--- src/rtl/umi_credit_pkg.sv ---
// Shared types and helpers for the UMI credited transmitter.
package umi_credit_pkg;

  typedef logic [31:0] stat_cnt_t;

  // Bits needed to hold a credit count in 0..credits inclusive.
  function automatic int unsigned credit_w(input int unsigned credits);
    return $clog2(credits + 1);
  endfunction

endpackage

--- src/rtl/umi_credit_counter.sv ---
// Saturating up/down credit counter with a sticky overflow flag.
module umi_credit_counter
  import umi_credit_pkg::*;
#(
  parameter int unsigned CREDITS = 8,
  localparam int unsigned CNT_W = credit_w(CREDITS)
) (
  input  logic             clk,
  input  logic             reset,
  input  logic             inc,
  input  logic             dec,
  output logic [CNT_W-1:0] count,
  output logic             overflow
);

  localparam logic [CNT_W-1:0] FULL = CNT_W'(CREDITS);

  logic [CNT_W-1:0] count_q, count_d;
  logic             overflow_q, overflow_d;

  always_comb begin
    count_d    = count_q;
    overflow_d = overflow_q;
    case ({inc, dec})
      2'b10: begin
        // A return beyond the receiver depth is a protocol error: saturate and flag.
        if (count_q == FULL) overflow_d = 1'b1;
        else                 count_d    = count_q + 1'b1;
      end
      2'b01:   count_d = count_q - 1'b1;
      default: ;
    endcase
  end

  always_ff @(posedge clk or posedge reset) begin
    if (reset) begin
      count_q    <= FULL;
      overflow_q <= 1'b0;
    end else begin
      count_q    <= count_d;
      overflow_q <= overflow_d;
    end
  end

  assign count    = count_q;
  assign overflow = overflow_q;

endmodule

--- src/rtl/umi_credit_tx.sv ---
// Credit-based UMI transmitter with a one-entry holding register.
// Optional statistics counters: define UMI_CREDIT_TX_STATS_EN.
module umi_credit_tx
  import umi_credit_pkg::*;
#(
  parameter int unsigned DW      = 64,
  parameter int unsigned CW      = 32,
  parameter int unsigned AW      = 64,
  parameter int unsigned CREDITS = 8,
  localparam int unsigned CNT_W  = credit_w(CREDITS)
) (
  input  logic             clk,
  input  logic             reset,
  input  logic             umi_in_valid,
  input  logic [CW-1:0]    umi_in_cmd,
  input  logic [AW-1:0]    umi_in_dstaddr,
  input  logic [AW-1:0]    umi_in_srcaddr,
  input  logic [DW-1:0]    umi_in_data,
  output logic             umi_in_ready,
  output logic             umi_out_valid,
  output logic [CW-1:0]    umi_out_cmd,
  output logic [AW-1:0]    umi_out_dstaddr,
  output logic [AW-1:0]    umi_out_srcaddr,
  output logic [DW-1:0]    umi_out_data,
  input  logic             credit_return,
  output logic [CNT_W-1:0] credit_count,
  output logic             credit_overflow,
  output logic [31:0]      stat_flits,
  output logic [31:0]      stat_stalls
);

  logic          hold_valid_q, hold_valid_d;
  logic [CW-1:0] hold_cmd_q, hold_cmd_d;
  logic [AW-1:0] hold_dst_q, hold_dst_d;
  logic [AW-1:0] hold_src_q, hold_src_d;
  logic [DW-1:0] hold_data_q, hold_data_d;

  logic credit_zero;
  logic send;
  logic accept;

  assign credit_zero  = (credit_count == '0);
  assign send         = hold_valid_q && !credit_zero;
  assign umi_in_ready = !hold_valid_q || send;
  assign accept       = umi_in_valid && umi_in_ready;

  always_comb begin
    hold_valid_d = hold_valid_q;
    hold_cmd_d   = hold_cmd_q;
    hold_dst_d   = hold_dst_q;
    hold_src_d   = hold_src_q;
    hold_data_d  = hold_data_q;
    if (accept) begin
      hold_valid_d = 1'b1;
      hold_cmd_d   = umi_in_cmd;
      hold_dst_d   = umi_in_dstaddr;
      hold_src_d   = umi_in_srcaddr;
      hold_data_d  = umi_in_data;
    end else if (send) begin
      hold_valid_d = 1'b0;
    end
  end

  always_ff @(posedge clk or posedge reset) begin
    if (reset) hold_valid_q <= 1'b0;
    else       hold_valid_q <= hold_valid_d;
  end

  // Payload needs no reset: it is only observed alongside hold_valid.
  always_ff @(posedge clk) begin
    hold_cmd_q  <= hold_cmd_d;
    hold_dst_q  <= hold_dst_d;
    hold_src_q  <= hold_src_d;
    hold_data_q <= hold_data_d;
  end

  assign umi_out_valid   = send;
  assign umi_out_cmd     = hold_cmd_q;
  assign umi_out_dstaddr = hold_dst_q;
  assign umi_out_srcaddr = hold_src_q;
  assign umi_out_data    = hold_data_q;

  umi_credit_counter #(
    .CREDITS (CREDITS)
  ) u_credit_counter (
    .clk      (clk),
    .reset    (reset),
    .inc      (credit_return),
    .dec      (send),
    .count    (credit_count),
    .overflow (credit_overflow)
  );

`ifdef UMI_CREDIT_TX_STATS_EN
  stat_cnt_t stat_flits_q, stat_flits_d;
  stat_cnt_t stat_stalls_q, stat_stalls_d;

  always_comb begin
    stat_flits_d  = stat_flits_q + stat_cnt_t'(send);
    stat_stalls_d = stat_stalls_q + stat_cnt_t'(hold_valid_q && credit_zero);
  end

  always_ff @(posedge clk or posedge reset) begin
    if (reset) begin
      stat_flits_q  <= '0;
      stat_stalls_q <= '0;
    end else begin
      stat_flits_q  <= stat_flits_d;
      stat_stalls_q <= stat_stalls_d;
    end
  end

  assign stat_flits  = stat_flits_q;
  assign stat_stalls = stat_stalls_q;
`else
  assign stat_flits  = '0;
  assign stat_stalls = '0;
`endif

endmodule

--- config.mk ---
export PLATFORM = ihp-sg13g2
export DESIGN_NAME = umi_credit_tx
export DESIGN_NICKNAME = d
export VERILOG_FILES = /design/src/rtl/umi_credit_pkg.sv /design/src/rtl/umi_credit_counter.sv /design/src/rtl/umi_credit_tx.sv
export SDC_FILE = /design/constraint.sdc
export NUM_CORES = 1
export LEC_CHECK = 0
export ABC_CLOCK_PERIOD_IN_PS = 1150
export BUFFER_PORTS_ARGS = -buffer_cell sg13g2_buf_2
export CORE_MARGIN = 25
export CORE_UTILIZATION = 30
export DETAILED_ROUTE_END_ITERATION = 12
export GPL_TIMING_DRIVEN = 0
export PLACE_DENSITY_LB_ADDON = 0.05
export REMOVE_ABC_BUFFERS = 1
export SKIP_LAST_GASP = 1
export SLEW_MARGIN = 20
export SYNTH_ARGS = -nofsm -noshare
export SYNTH_HDL_FRONTEND = slang
export SYNTH_SLANG_ARGS = --single-unit
--- constraint.sdc ---
create_clock -name clk -period 1.15 [get_ports clk]
set_clock_uncertainty 0.05 [all_clocks]
set_input_delay 0.1725 -clock clk [delete_from_list [all_inputs] [get_ports clk]]
set_output_delay 0.1725 -clock clk [all_outputs]
set_load 0.02 [all_outputs]
==> results.yml, run 1 <==
pwr:
  total_power_mw: 25.53
  p_per_area_mw_per_mm2: 875.7
  leakage_nw: 2033
  irDropWorstVdd_v: 0.01069
timing:
  worst_slew_pin_slew_ns: 0.1812
  min_period_over_period_pct: 108.1
  hold_viol: 0
  fin_crit_ns: 1.244
  fanout_violations: 0
  max_freq_mhz: 804.0
  report.final.setup_viol: 196
  rsz0062_at_grt: "yes"
  timing.slew.headroom_pct: 92.77
  timing.final.ws_setup_ns: -0.09372
  maxSlewViolCount: 0
layout:
  antenna_cells: 0
  areaGrowthSynthToFinish_pct: 68.36
  nets: 1782
  drive_above_1_share_pct: 35.99
  design_area_sq_mm: 0.02915
floorplan:
  dieArea_sq_mm: 0.08424
  die_x_microns: 290.2
  well_tap_count: 0
  ioPinCount: 523
  start_util_pct: 30.36
  core-area_sq_mm: 0.05704
  die_y_microns: 290.2
  fp-row-count: 63
global_route:
  antenna_found_initial: 0
  first_global_vias: 7710
  track_usage_pct: 7.236
  grt_pass1_wl_microns: 65400
  grt_max_degree: 9
  gr-total-overflow: 0
place:
  postPlaceCellArea_sq_mm: 0.02222
  portBuffers: 458
  place.gp.congestion: 0.5944
  post-dp-hpwl_microns: 39550
  dp_slack_ns: -0.9728
routing:
  drc: 0
  vias: 6943
  wire_per_inst_microns: 31.86
  viasPerCell: 4.462
  ant_nets: 0
  wl_microns: 49570
  drtIter0Drc: 244
  firstDrtPassIters: 4
clock_network:
  clock_latency_ns: 0.29
  clk_pin_slew_worst_paths_ns: 0.03
  cts_buffers: 38
  cts-root-buf: "buf_8"
  cts_tree: "done"
  clock_path_buffers: 3
  clock-sinks: 230
  htree_levels: 3
logic_synthesis:
  synth_common_cells: "dfrbpq_1, mux2_1, buf_1, buf_16, buf_8"
  netlist_area_sq_mm: 0.01731
  synth.distinct_cells: 25
  synth.ff_latch_count: 230
  yosysMostFrequentCell: "dfrbpq_1"
  avgSynthCellArea_sq_um: 29.45
  yosysTopAreaCellShare_pct: 65.07
  ys_warn_count: 1
  syn_inst: 588
  synth_seq_area_share_pct: 65.07
  synthFlopType: "dfrbpq_1"
  synth_top_cell_by_area: "dfrbpq_1"
  synth_area_leaders: "dfrbpq_1, mux2_1, buf_16"
hold_path:
  hold_path_class: "in -> reg"
  hp-start: "umi_in_dstaddr[24]"
setup_path:
  crit_start: "u_credit_counter.count[1]$_DFFE_PP0P_"
  arrival_ns: 1.37
  worstSetupEndpointType: "register"
  start_kind: "register"
  r2r-start: "u_credit_counter.count[1]$_DFFE_PP0P_"
  critical_path_class: "reg -> reg"
  critPathMaxFanout: 8
  cp.required_ns: 1.27
status:
  violations: "setup timing"
  status: "finished, violations left"
run:
  drv_cap: 0
metal layers:
layer | share of wire [%] | global-route usage (%) | vias to the layer above | wire (microns)
Metal1 | - | - | 3830 | -
Metal3 | 46 | 12.35 | 29 | 22980
Metal5 | 0 | 0 | - | 0
Metal2 | 53 | 17.02 | 3084 | 26380
Metal4 | 0.44 | 0 | 0 | 217
area by class of cell:
class                      instances  area, sq um
tie                              288         2090
inverter                           4        23.59
sequential                       230        11270
fill                            3112        27890
multi-input combinational        258         4405
clock inverter                     1        7.258
clock buffer                      41         1664
timing repair buffer             734         9689
cells in the final DEF (no fill, tap or decap), types with 5 or more instances in the layout:
cell	n
buf_2	459
dfrbpq_1	227
mux2_1	225
tiehi	224
dlygate4sd3_1	201
buf_16	71
tielo	64
buf_8	22
buf_1	21
nand3_1	5
cell families (layout without fill, tap and decap cells):
family | Yosys count | count (layout) | synth area share (%)
buffers and inverters | 98 | 780 | 9.400
flip-flops | 230 | 230 | 65.07
other | 2 | 288 | 0.08383
AND/OR/NAND/NOR | 23 | 23 | 1.247
multiplexers | 225 | 225 | 23.58
AO/OA/AOI/OAI | 10 | 10 | 0.6180
state kept, by name, indices dropped and copies added (netlist names):
name,cells
umi_out_data,64
umi_out_dstaddr,64
umi_out_srcaddr,64
umi_out_cmd,32
u_credit_counter.count,4
hold_valid_q,1
u_credit_counter.overflow,1
worst max-delay path: stages, from the launching register on:
cell      delay [ns]
dfrbpq_2        0.19
nor3_2          0.11
nand3_1         0.13
nand2_2         0.14
buf_8           0.12
buf_16          0.08
buf_16          0.08
buf_16          0.07
mux2_1          0.15
power breakdown:
part           total, mW  internal, mW  switching (mW)
combinational       5.53          3.03            2.50
sequential          13.0          12.5           0.464
clock               7.04          4.61            2.42
total               25.5          20.1            5.39
timing repair:
action	CTS	global route
hold buffers	145	56
pin swaps	3	2
endpoints found under the hold margin	145	56
endpoints found under the setup margin	226	216
setup buffers	20	23
cloned	0	0
gates resized for setup	149	25
worst paths after layout:
check / cells after the start / slack [ns] / end
setup / recovery: 8 / -0.09 / umi_out_srcaddr[19]$_DFFE_PP_
hold / removal: 2 / 0.03 / umi_out_dstaddr[24]$_DFFE_PP_
setup reg to reg: 8 / -0.09 / umi_out_srcaddr[19]$_DFFE_PP_
hold reg to reg: 1 / 0.23 / u_credit_counter.overflow$_DFFE_PP0P_
max in group asynchronous: 2 / 0.85 / u_credit_counter.count[3]$_DFFE_PP1P_
min in group asynchronous: 2 / 0.18 / u_credit_counter.count[0]$_DFFE_PP0P_
stage by stage:
step / hold slack (ns) / setup TNS, ns / util, % / std cells
3_5_place_dp: 0.2252 / -143.10 / 38.95 / 1276
2_1_floorplan: 0.2014 / -553.73 / - / 780
5_1_grt: 0.00004791 / -23.08 / 51.11 / 1556
6_report: 0.02738 / -11.05 / 51.11 / 1556
3_3_place_gp: 0.2232 / -845.73 / 38.46 / 1238
4_1_cts: 0.00003864 / -8.039 / 48.69 / 1479
(Power assumes the default switching activity.)
==> run 2: changes to the inputs <==
ABC_AREA = 1   (was default)
CORE_ASPECT_RATIO = 0.6   (was default)
==> run 2 against run 1 <==
The run still ends with setup timing unresolved; global-route usage shrank 0.41 points; die area rose by 0.73%; synthesized cell count up 0.85%; wire length is 5.7% lower; power down 3.2%; sequential cell count did not move; combinational power down 21%; via count decreased by 13%; non-clock buffer count decreased by 209; worst setup slack better by 0.053 ns; final area decreased by 12%; largest power group unchanged.
==> results.yml, run 2 <==
routing:
  wire_per_inst_microns: 34.46
  wl_microns: 46720
  drtIter0Drc: 162
  ant_nets: 0
  firstDrtPassIters: 4
  viasPerCell: 4.472
  drc: 0
  vias: 6064
timing:
  holdWs_ns: 0.05724
  report.final.setup_viol: 142
  hold_viol: 0
  max_freq_mhz: 839.8
  fin_crit_ns: 1.191
  min_period_over_period_pct: 103.5
  maxSlewViolCount: 0
  timing.slew.headroom_pct: 92.49
  timing.final.ws_setup_ns: -0.04076
  worst_slew_pin_slew_ns: 0.1883
  fanout_violations: 0
  rsz0062_at_grt: "yes"
setup_path:
  r2r-start: "u_credit_counter.count[3]$_DFFE_PP1P_"
  slowest_delay_ns: 0.18
  crit_buf_inv: 6
  worstSetupEndpointType: "register"
  arrival_ns: 1.28
  path_common_cell: "buf_16"
  crit_start: "u_credit_counter.count[3]$_DFFE_PP1P_"
  crit_chain: "inv_2 > nor2_2 > nand3_1 > buf_4 > nand2_2 > buf_2 > buf_16 > buf_16 > buf_8 > mux2_2"
  cp.required_ns: 1.24
  start_kind: "register"
  cp.depth: 10
  critPathMaxFanout: 8
  crit_end: "umi_out_srcaddr[6]$_DFFE_PP_"
  critical_path_class: "reg -> reg"
  slowest_stage: "dfrbpq_1"
  r2r_cells: 10
  reg2reg_to: "umi_out_srcaddr[6]$_DFFE_PP_"
  r2r_slack_ns: -0.04
  crit_family: "buffers and inverters"
layout:
  final_cell_mix: "buf_2, dfrbpq_1, tiehi"
  drive_above_1_share_pct: 42.77
  final_cells: 1356
  fillers: 3299
  nets: 1582
  areaGrowthSynthToFinish_pct: 48.24
  design_area_sq_mm: 0.02560
  final_common_cell: "buf_2"
  antenna_cells: 0
logic_synthesis:
  synth.ff_latch_count: 230
  synth_top_cell_by_area: "dfrbpq_1"
  synth_area_leaders: "dfrbpq_1, mux2_1, buf_16"
  synth.distinct_cells: 25
  synth_common_cells: "dfrbpq_1, mux2_1, buf_1, mux2_2, buf_16"
  synthFlopType: "dfrbpq_1"
  synth_comb_area_leader: "multiplexers"
  synth_compound_area_share_pct: 0.1576
  yosysMostFrequentCell: "dfrbpq_1"
  synth_simple_gate_area_share_pct: 1.586
  netlist_area_sq_mm: 0.01727
  syn_inst: 593
  ys_warn_count: 1
  post_synth_mux_area_share_pct: 23.73
  avgSynthCellArea_sq_um: 29.13
  synth_seq_area_share_pct: 65.24
  yosysTopAreaCellShare_pct: 65.24
  synth_xor_xnor_area_share_pct: 0.3362
floorplan:
  well_tap_count: 0
  die_x_microns: 359.8
  die_y_microns: 235.9
  ioPinCount: 523
  start_util_pct: 30.79
  dieArea_sq_mm: 0.08485
  fp-row-count: 48
  core-area_sq_mm: 0.05609
global_route:
  track_usage_pct: 6.830
  grt_max_degree: 9
  grt_pass1_wl_microns: 61320
  gr-total-overflow: 0
  first_global_vias: 6949
  antenna_found_initial: 0
hold_path:
  hp-start: "umi_in_dstaddr[61]"
  hold_path_class: "in -> reg"
run:
  drv_cap: 0
pwr:
  switching_power_mw: 5.052
  p_seq_share_pct: 51.1
  irDropWorstVdd_v: 0.01774
  power.share.clock_pct: 31.1
  leakage_nw: 2107
  internal-power_mw: 19.65
  sw_frac_of_total_pct: 20.45
  p_comb_share_pct: 17.8
  p_per_area_mw_per_mm2: 964.8
clock_network:
  clock_path_buffers: 3
  cts_buffers: 38
  clk_pin_slew_worst_paths_ns: 0.03
  clock-sinks: 230
  cts-root-buf: "buf_16"
  htree_levels: 3
  clock_latency_ns: 0.26
  cts_tree: "done"
  ctsHoldBuffers: 0
place:
  place.gp.congestion: 0.5804
  post-dp-hpwl_microns: 39470
  portBuffers: 458
  postPlaceCellArea_sq_mm: 0.02229
  placed_cells: 1283
status:
  status: "finished, violations left"
  violations: "setup timing"
run 2: how the worst min path moves through the flow:
stage                                                        to  cells after the start
final                             umi_out_dstaddr[61]$_DFFE_PP_                      2
after global routing              umi_out_srcaddr[12]$_DFFE_PP_                      2
after CTS                         umi_out_dstaddr[54]$_DFFE_PP_                      2
after detailed placement  u_credit_counter.overflow$_DFFE_PP0P_                      1
after global placement    u_credit_counter.overflow$_DFFE_PP0P_                      1
after floorplan           u_credit_counter.count[3]$_DFFE_PP1P_                      2
run 2: through the flow:
step                      TNS (ns)  setup slack, ns  total power, mW  utilization, %
after floorplan            -550.47           -2.530            15.28               -
after global placement     -854.10           -3.930            17.35           39.28
after detailed placement   -175.13           -1.130            16.58           39.75
after CTS                   -10.94          -0.1042            24.81           45.00
after global routing        -23.25          -0.1563            25.59           45.65
final                       -2.591         -0.04076            24.70           45.65
run 2: metal layers:
layer	wire [microns]	track usage (%)	share of wire [%]
Metal2	26590	16.73	57
Metal3	20070	11.15	43
Metal4	61	0	0.13
Metal5	0	0	0
run 2: area by class of cell:
type	count	area [sq um]	area share [%]
clock buffers	41	1860	7.264
repair buffers	525	5837	22.80
tie cells	288	2090	8.164
flip-flops and latches	230	11270	44.03
clock inverters	1	7.258	0.02835
multi-input cells	261	4472	17.47
inverters	10	63.50	0.2480
run 2: timing repair:
item | in CTS | in global routing
pin swaps | 9 | 8
resized for setup | 120 | 27
endpoints found under the setup margin | 231 | 230
endpoints found under the hold margin | 0 | 0
setup buffers | 21 | 14
run 2: kinds of logic (layout without fill, tap and decap cells):
kind of cell | Yosys count | in the layout
mux | 224 | 224
other cells | 2 | 288
simple gates | 30 | 30
xor+xnor | 4 | 4
buf+inv | 100 | 577
flops | 230 | 230
compound gates | 3 | 3
run 2: power by group through the flow:
stage	clock, mW	sequential (mW)	combinational (mW)
detailed placement	0	12.7	3.85
finish	7.68	12.6	4.39
global route	8.15	12.7	4.71
CTS	7.85	12.7	4.31
global placement	0	12.7	4.65
floorplan	0	13.4	1.93
==> run 3: changes to the inputs <==
SYNTH_HIERARCHICAL = 1   (was default)
==> run 3 against run 2 <==
The flow still finishes with violations (setup timing); first-iteration DRC count is 140% higher; final area is 24% higher; clock-buffer cell count stayed put; final cell count is 50% higher; clock power is 1% higher; maximum frequency is 8.9% lower; synthesized area is 6.8% higher.
==> results.yml, run 3 <==
status:
  status: "finished, violations left"
  violations: "setup timing"
hold_path:
  hold_path_class: "in -> reg"
timing:
  timing.final.ws_setup_ns: -0.1575
  max_freq_mhz: 764.8
  timing.slew.headroom_pct: 92.55
  rsz0062_at_grt: "yes"
  finalSetupTns_ns: -23.56
  hold_viol: 0
  fin_crit_ns: 1.308
  holdWs_ns: 0.03705
  worst_slew_pin_slew_ns: 0.1868
  maxSlewViolCount: 0
  report.final.setup_viol: 224
  fanout_violations: 0
  min_period_over_period_pct: 113.7
layout:
  final_cell_mix: "buf_2, nand2_2, nand3_1"
  final_common_cell: "buf_2"
  nets: 2259
  antenna_cells: 0
  areaGrowthSynthToFinish_pct: 72.36
  finish.utilization_pct: 52.68
  drive_above_1_share_pct: 45.55
setup_path:
  cp.required_ns: 1.24
  r2r_slack_ns: -0.16
  critical_path_class: "reg -> reg"
  crit_start: "u_credit_counter/count[3]$_DFFE_PP1P_"
  crit_end: "umi_out_data[44]$_DFFE_PP_"
  critPathMaxFanout: 4
  r2r_cells: 13
  r2r-start: "u_credit_counter/count[3]$_DFFE_PP1P_"
  reg2reg_to: "umi_out_data[44]$_DFFE_PP_"
  arrival_ns: 1.40
  worstSetupEndpointType: "register"
  start_kind: "register"
routing:
  drc: 0
  vias: 9300
  wire_per_inst_microns: 29.29
  viasPerCell: 4.575
  firstDrtPassIters: 6
  ant_nets: 0
  drtIter0Drc: 393
  wl_microns: 59560
global_route:
  first_global_vias: 10080
  track_usage_pct: 8.322
  top_usage_layer: "Metal2"
  antenna_found_initial: 0
  gr-total-overflow: 0
  grt_pass1_wl_microns: 82280
  use_metal4_pct: 0.05726
  metal2_usage_pct: 23.48
  metal3_usage_pct: 11.15
  grt_max_degree: 9
pwr:
  total_power_mw: 25.09
  p_per_area_mw_per_mm2: 789.5
  irDropWorstVdd_v: 0.02211
  leakage_nw: 2053
clock_network:
  htree_levels: 3
  cts_buffers: 38
  clock_latency_ns: 0.26
  clk_pin_slew_worst_paths_ns: 0.03
  cts-root-buf: "buf_16"
  clock-sinks: 230
  cts_tree: "done"
  clock_path_buffers: 3
place:
  place.gp.congestion: 0.5522
  portBuffers: 458
  post-dp-hpwl_microns: 47050
  dp_slack_ns: -1.059
logic_synthesis:
  synth.ff_latch_count: 230
  synth.distinct_cells: 20
  synth_common_cells: "nand2_1, dfrbpq_1, nand3_1, buf_1"
  synth_area_leaders: "dfrbpq_1, nand2_1, nand3_1"
  ys_warn_count: 4
  netlist_area_sq_mm: 0.01844
  yosysMostFrequentCell: "nand2_1"
  synthFlopType: "dfrbpq_1"
  syn_inst: 1082
  synth_top_cell_by_area: "dfrbpq_1"
  avgSynthCellArea_sq_um: 17.04
  synth_seq_area_share_pct: 61.11
  yosysTopAreaCellShare_pct: 61.11
floorplan:
  start_util_pct: 30.56
  fp-row-count: 50
  dieArea_sq_mm: 0.08956
  die_y_microns: 242.0
  ioPinCount: 523
  die_x_microns: 370.1
  well_tap_count: 0
  core-area_sq_mm: 0.06033
run:
  drv_cap: 0
==> run 3: changes by cell type after synthesis, sizes merged, moves of 2 or more <==
cell / before / now
nor3: 2 / 0
mux2: 224 / 0
nand2: 10 / 458
o21ai: 2 / 0
a21oi: 1 / 3
nand3: 8 / 229
nor2: 6 / 8
inv: 10 / 7
buf: 90 / 139
==> run 3: layout make-up <==
class,instances,area [sq um]
fillers,3470,28550
tie cells,288,2090
repair buffers,762,9760
clock inverters,1,7.258
flip-flops and latches,230,11270
inverters,7,48.99
multi-input cells,704,6739
clock buffers,41,1860
==> run 3: how the worst min path moves through the flow <==
stage	start	end	slack, ns	cells after the start
finish	umi_in_data[21]	umi_out_data[21]$_DFFE_PP_	0.04	3
global route	umi_in_cmd[30]	umi_out_cmd[30]$_DFFE_PP_	0.0004	3
CTS	umi_in_data[12]	umi_out_data[12]$_DFFE_PP_	0.00001	3
detailed placement	umi_out_data[30]$_DFFE_PP_	umi_out_data[30]$_DFFE_PP_	0.23	2
global placement	u_credit_counter/overflow$_DFFE_PP0P_	u_credit_counter/overflow$_DFFE_PP0P_	0.22	1
floorplan	umi_in_valid	umi_out_cmd[0]$_DFFE_PP_	0.23	2
==> run 3: what timing repair did <==
| action | in CTS | in global routing |
|---|---|---|
| hold buffers | 126 | 5 |
| setup buffers | 35 | 36 |
| endpoints found under the setup margin | 228 | 231 |
| resized for setup | 349 | 213 |
| hold endpoints to repair | 126 | 5 |
| pin swaps | 2 | 7 |
==> run 3: kinds of logic after synthesis <==
family                 after synthesis  synth area share [%]
other                                2               0.07872
XOR/XNOR                             4                0.3149
AO/OA/AOI/OAI                        3                0.1771
buffers and inverters              146                 8.374
flip-flops                         230                 61.11
AND/OR/NAND/NOR                    697                 29.94
==> run 3: critical path: stages, from the launching register on <==
cell and delay (ns):
dfrbpq_2 0.19, inv_4 0.03, nor2_2 0.05, nand3_1 0.08, buf_2 0.12, buf_8 0.09
buf_16 0.07, nand2_2 0.06, buf_8 0.12, buf_16 0.08, buf_1 0.09, buf_8 0.08
nand2_2 0.04, nand2_2 0.03
==> run 3: per-stage QoR <==
step,instances,area [sq um]
after floorplan,1229,19010
after global placement,1687,23170
after detailed placement,1803,24010
after CTS,2001,30310
after global routing,2033,31780
final,2033,31780
==> run 3: power by group <==
group          switching [mW]  internal, mW
Sequential              0.440          12.1
Clock                    2.57          5.19
Combinational            2.50          2.28
==> run 3: layer usage <==
| layer | wire length [microns] | part of all wire, % |
|---|---|---|
| Metal4 | 609 | 1.0 |
| Metal2 | 38050 | 64 |
| Metal5 | 0 | 0 |
| Metal3 | 20890 | 35 |
